### src/rtl/gray_fifo_rd_side.sv
// gray_fifo_rd_side: read-side Gray pointer manager (wptr sync copy, rptr, empty/level/err, pop handshake)
module gray_fifo_rd_side #(
  parameter int width = 4,
  parameter int speed = 2
) (
  input  logic             CLK,
  input  logic             RST,
  input  logic [width-1:0] WPTR_G,
  input  logic             RD_READY,
  output logic             RD_VALID,
  output logic [width-2:0] RADDR,
  output logic [width-1:0] RPTR_G,
  output logic             EMPTY,
  output logic [width-1:0] LEVEL,
  output logic             ERR
);
  localparam logic [width-1:0] half = {1'b1, {(width-1){1'b0}}};
  logic [width-1:0] wq_q, rb_q, rptr_q, wb, rb_d;
  logic err_q, pop;
  always_comb begin
    wb = wq_q;
    if (speed == 0)
      for (int i = width - 2; i >= 0; i--) wb[i] = wb[i+1] ^ wq_q[i];
    else
      for (int s = 1; s < width; s = s * 2) wb = wb ^ (wb >> s);
  end
  assign LEVEL    = wb - rb_q;
  assign EMPTY    = LEVEL == '0;
  assign RD_VALID = !EMPTY && !err_q;
  assign RADDR    = rb_q[width-2:0];
  assign RPTR_G   = rptr_q;
  assign ERR      = err_q;
  assign pop      = RD_VALID && RD_READY;
  assign rb_d     = pop ? rb_q + width'(1) : rb_q;
  always_ff @(posedge CLK) begin
    if (RST) begin
      wq_q   <= '0;
      rb_q   <= '0;
      rptr_q <= '0;
      err_q  <= 1'b0;
    end else begin
      wq_q   <= WPTR_G;
      rb_q   <= rb_d;
      rptr_q <= rb_d ^ (rb_d >> 1);
      err_q  <= err_q || (LEVEL > half);
    end
  end
endmodule

### config.mk
export PLATFORM = asap7
export DESIGN_NAME = gray_fifo_rd_side
export DESIGN_NICKNAME = d
export VERILOG_FILES = /design/src/rtl/gray_fifo_rd_side.sv
export SDC_FILE = /design/constraint.sdc
export NUM_CORES = 1
export LEC_CHECK = 0
export ABC_AREA = 1
export BUFFER_PORTS_ARGS = -buffer_cell BUFx2_ASAP7_75t_R
export CORE_MARGIN = 1.5
export CORE_UTILIZATION = 49
export CORNER = TC
export CTS_CLUSTER_DIAMETER = 5
export DETAILED_ROUTE_END_ITERATION = 12
export PLACE_DENSITY = 0.74
export SYNTH_ARGS = -nofsm -noshare
export SYNTH_HDL_FRONTEND = slang
export SYNTH_SLANG_ARGS = --single-unit
### constraint.sdc
# times in ps, capacitances in fF
create_clock -name CLK -period 340 [get_ports CLK]
set_input_delay 51 -clock CLK [delete_from_list [all_inputs] [get_ports CLK]]
set_output_delay 51 -clock CLK [all_outputs]
set_load 1 [all_outputs]
==> impl_metrics.ini, run 1 <==
[run_status]
outcome = finished with violations
violations = setup timing

[finish]
diodes = 0
drive_gt1_share_pct = 54.42
fin_nets = 156
multi_input_area_um2 = 8.748
regArea_um2 = 3.499
finalNonFillerCells = 183
n_fill_cell = 140
final_cell_area_um2 = 17.93
areaGrowthSynthToFinish_pct = 38.35
postLayoutCoreUtil_pct = 71.93

[synthesis]
yosys-top-cells-area = DFFHQNx1, OAI21x1, NAND2x1, NOR2x1, XOR2x2
ys_seq_elements = 12
synth-seq-area-share_pct = 27.00
yosysUniqueCellTypes = 22
yosysMostFrequentCell = INVx1
postSynthAreaPerCell_um2 = 0.1258
async_flop_share_pct = 0
synthTopCellsByCount = INVx1, DFFHQNx1, NAND2x1, NOR2x1, OAI21x1
ys.flop_type = DFFHQNx1
yosysWarnings = 1
synth_area_um2 = 12.96
synth_nets = 111
yosysTopAreaCellShare_pct = 27.00
yosys.area.top_type = DFFHQNx1
syn_inst = 103

[sta]
setup_slack_ps = -45.37
relSlewSlack_pct = 73.29
finalSetupViolCount = 10
fmax_mhz = 2595
final-max-slew-violation-count = 0
hold_slack_ps = 19.45
min_period_ps = 385.4
rsz0062_at_grt = yes
fin_crit_sh_pct = 113.3
hold_viol = 0
tightest_slew_ps = 85.48
clock_skew_ps = 2.900

[drt]
via_per_inst = 5.115
dr.pass1.iters = 2
antenna_left = 0
wl_per_cell_um = 1.290
vias = 936
route.detailed.drc = 0
wirelength_um = 236
drt-initial-drc-count = 10

[floorplan]
die-area_um2 = 66.31
io_pins = 21
dieWidth_um = 8.143
rows = 18
die_y_um = 8.143
start_util_pct = 51.99
fp.coreArea_um2 = 24.93

[power]
p_seq_share_pct = 31.9
cellLeakagePower_uw = 0.01606
p_per_area_nw_per_um2 = 8603
swShare_pct = 35.43
pwr-share-comb_pct = 49.8
p_clk_share_pct = 18.3
p_int_uw = 99.61
p_switching_uw = 54.66
peakVddDrop_mv = 3.671

[critical_path]
path_class = reg -> out
required_ps = 289
crit_arrival_ps = 334
startpoint_type = register
crit_path_max_fanout = 4
crit_path_end_kind = primary output

[cts]
cts_made_buffers = 3
clk_pin_slew_worst_paths_ps = 24
clk_latency_ps = 40
htree_num_levels = 1
clock-sinks = 12
cts_buffer_depth = 2
tritoncts = done
root_buffer = BUFx2

[placed_design]
dp.final_hpwl_um = 206.9
dp_cells = 176
place_congestion = 0.4875
placedInstanceArea_um2 = 16.99
portBuffers = 20

[global_route]
grt_max_degree = 11
grt_usage_pct = 4.840
grt_pass1_wl_um = 429
grt_pass1_vias = 990
grt_overflow = 0

[job]
drv_cap = 0

[hold_path]
min_path_type = in -> reg
## per-layer routing
layer	part of all wire, %	wire length [µm]	global-route usage (%)	vias up
M7	0	0	0	-
M6	0	0	0	0
M5	5.1	12	1.984	0
M4	8.1	19	1.952	14
M3	53	125	10.51	37
M2	33	79	8.978	487
M1	-	-	-	398
## what timing repair did
action,4_1_cts,5_1_grt
resized for setup,7,0
pin swaps,13,2
setup endpoints to repair,10,10
hold buffers,0,0
setup buffers,3,1
## power groups by stage
stage	Combinational, µW	Clock, µW	Sequential [µW]
2_1_floorplan	48.8	0	50.6
3_3_place_gp	70.5	0	50.5
3_5_place_dp	71.3	0	50.6
4_1_cts	77.7	28.5	49.2
5_1_grt	80.7	30.1	49.4
6_report	76.9	28.2	49.2
## area by class of cell
class                           instances  area share, %
Clock buffer                            4          1.870
Inverter                               18          4.634
Multi-Input combinational cell         71          48.78
Sequential cell                        12          19.51
Tap cell                               36          5.854
Timing Repair Buffer                   42          19.35
## worst paths after layout
check	from	endpoint	slack [ps]	cells past startpoint
max	wq_q[3]	EMPTY	-45	10
min	RST	rb_q[3]	19	2
max reg2reg	wq_q[3]	RPTR_G[1]	-22	12
min reg2reg	rb_q[2]	rb_q[3]	81	2
## sequential cells by signal, indices dropped and copies added, names as in the netlist
register and cells:
wq_q 4, RPTR_G 3, rb_q 4, ERR 1
## cell families (layout without fill, tap and decap cells)
kind of cell,count (synthesis),count (layout),synth area share (%)
buffers and inverters,20,64,7.424
XOR/XNOR,8,8,9.899
AO/OA/AOI/OAI,18,18,15.75
adder cells (fa/ha/maj),1,1,1.575
AND/OR/NAND/NOR,44,44,38.36
flip-flops,12,12,27.00
## critical path, cell delays in order, from the launching register on
cell and delay (ps):
DFFHQNx1 65, XNOR2x2 51, NAND2x2 20, NAND2x2 13
FAx1 27, XOR2x2 39, NOR3x2 15, OAI21x1 19
BUFx3 23, INVx2 6, BUFx3 15
## metrics by stage
step	worst slack [ps]	power (µW)	setup TNS [ps]
3_3_place_gp	-14.21	121.0	-63.26
5_1_grt	-56.19	160.1	-318.2
2_1_floorplan	-24.31	99.36	-110.2
3_5_place_dp	-23.72	122.0	-133.5
6_report	-45.37	154.3	-214.6
4_1_cts	-46.84	155.4	-220.1
## cell usage in the layout, fill, tap and decap left out, drive strengths merged
cell    count
AND3        5
NOR3        1
AND2        7
NAND2      15
AO21        2
INV        18
DFFHQN     12
OAI21      10
OR2         1
XOR2        5
AOI21       6
NOR2       13
XNOR2       3
NAND3       2
FA          1
BUF        46
Note: power is estimated with default switching activity, not from simulation.
==> inputs of run 2 (changes only) <==
--- a/config.mk
+++ b/config.mk
@@ -8,11 +8,11 @@
 export ABC_AREA = 1
 export BUFFER_PORTS_ARGS = -buffer_cell BUFx2_ASAP7_75t_R
 export CORE_MARGIN = 1.5
-export CORE_UTILIZATION = 49
+export CORE_UTILIZATION = 50
 export CORNER = TC
 export CTS_CLUSTER_DIAMETER = 5
 export DETAILED_ROUTE_END_ITERATION = 12
-export PLACE_DENSITY = 0.74
+export PLACE_DENSITY = 0.73
 export SYNTH_ARGS = -nofsm -noshare
 export SYNTH_HDL_FRONTEND = slang
 export SYNTH_SLANG_ARGS = --single-unit
==> constraint.sdc (replaced) <==
# times in ps, capacitances in fF
create_clock -name CLK -period 440 [get_ports CLK]
set_input_delay 66 -clock CLK [delete_from_list [all_inputs] [get_ports CLK]]
set_output_delay 66 -clock CLK [all_outputs]
set_load 1 [all_outputs]
==> run 2 against run 1 <==
Power is 30% lower. First-iteration DRC count is 80% higher. The flow now finishes without violations. Via count is 11% lower. Sequential share of layout area is 2.7 points higher. Highest routed layer unchanged. Die area is 1.3% lower. Critical endpoint is now RD_VALID. Worst hold slack better by 13 ps. Clock skew is 0.56 ps lower. Cell count is 11% lower.
==> impl_metrics.ini, run 2 (same netlist as run 1, synthesis figures left out) <==
[run_status]
outcome = finished clean

[drt]
via_per_inst = 5.110
antenna_left = 0
dr.pass1.iters = 2
wirelength_um = 204
route.detailed.drc = 0
drt-initial-drc-count = 18
vias = 833
wl_per_cell_um = 1.252

[cts]
cts_made_buffers = 3
tritoncts = done
clk_latency_ps = 42
clock-sinks = 12
clk_pin_slew_worst_paths_ps = 23
htree_num_levels = 1
cts_buffer_depth = 2
root_buffer = BUFx2

[critical_path]
startpoint_type = register
cpMaxStageDelayCell = DFFHQNx2
crit_path_max_fanout = 5
r2r_cells = 11
rr_startpoint = wq_q[2]
path_class = reg -> out
crit_path_max_incr_delay_ps = 71
worstReg2RegEnd = RPTR_G[1]
path_buf_inv = 1
rrSetupSlack_ps = 70
crit_chain = XNOR2x2, NOR2x2, OAI21x1, FAx1, XOR2x2, NOR3x2, OAI21x1, AND2x4, BUFx2
crit_path_end_kind = primary output
crit_family = XOR/XNOR gates
crit_top_cell = OAI21x1
required_ps = 374
crit_arrival_ps = 358

[floorplan]
rows = 18
die_y_um = 8.091
dieWidth_um = 8.091
die-area_um2 = 65.46
start_util_pct = 52.54
fp.coreArea_um2 = 24.67
io_pins = 21

[power]
power.total_uw = 107.4
p_per_area_nw_per_um2 = 6778
peakVddDrop_mv = 2.680
cellLeakagePower_uw = 0.01298

[finish]
drive_gt1_share_pct = 44.88
final_cell_area_um2 = 15.85
final_common_cell = BUFx2
multi_input_area_um2 = 8.500
n_fill_cell = 148
diodes = 0
fin_nets = 136
areaGrowthSynthToFinish_pct = 22.27
regArea_um2 = 3.514
final_cell_mix = BUFx2, INVx1, DFFHQNx1

[placed_design]
placedInstanceArea_um2 = 15.41
dp_slack_ps = 58.42
portBuffers = 20
dp.final_hpwl_um = 181.7
place_congestion = 0.5006

[sta]
fin_setup_tns_ps = 0
hold_viol = 0
finalSetupViolCount = 0
setup_slack_ps = 15.67
relSlewSlack_pct = 73.30
clock_skew_ps = 2.335
final-max-slew-violation-count = 0
min_period_ps = 424.3
fmax_mhz = 2357
fin_crit_sh_pct = 96.44
rsz0062_at_grt = no
tightest_slew_ps = 85.44

[global_route]
grt_overflow = 0
grt_max_degree = 11
grt_pass1_wl_um = 353
grt_pass1_vias = 813
grt_usage_pct = 4.196

[hold_path]
hold_start = RST
min_to = rb_q[3]
min_path_type = in -> reg
holdPathStages = 2

[job]
drv_cap = 0
## run 2: area by class of cell
cell class | instances | share of cell area, %
Sequential cell | 12 | 22.17
Clock buffer | 4 | 2.116
Inverter | 18 | 5.152
Timing Repair Buffer | 22 | 10.30
Tap cell | 36 | 6.624
Multi-Input combinational cell | 71 | 53.63
## run 2: per-layer routing
| layer | routed length [µm] | global-route usage [%] |
|---|---|---|
| M7 | 0 | 0 |
| M6 | 0 | 0 |
| M5 | 12 | 2.500 |
| M4 | 14 | 1.661 |
| M3 | 97 | 8.248 |
| M2 | 80 | 8.111 |
## run 2: worst max-delay path by stage
stage	from	to	slack, ps	cells past startpoint
3_3_place_gp	wq_q[3]	RD_VALID	61	9
6_report	wq_q[3]	RD_VALID	16	9
3_5_place_dp	wq_q[3]	RD_VALID	58	9
4_1_cts	wq_q[3]	RD_VALID	9	9
5_1_grt	wq_q[3]	RD_VALID	3	9
2_1_floorplan	wq_q[3]	RPTR_G[1]	75	11
## run 2: what timing repair did
action	CTS	global route
hold buffers	0	0
gates resized for setup	0	1
setup buffers	0	1
endpoints found under the setup margin	0	1
## run 2: power by group
| group | leakage (µW) | internal (µW) | switching, µW |
|---|---|---|---|
| clock network | 0.000341 | 11.1 | 11.1 |
| registers | 0.00275 | 35.8 | 3.11 |
| logic | 0.00990 | 21.5 | 24.8 |
## run 2: through the flow
stage | hold slack [ps] | util (%) | std cells
6_report | 32.90 | 64.24 | 163
2_1_floorplan | 60.71 | - | 103
3_5_place_dp | 79.21 | 62.47 | 158
3_3_place_gp | 79.10 | 62.47 | 158
4_1_cts | 33.73 | 63.83 | 162
5_1_grt | 31.53 | 64.24 | 163
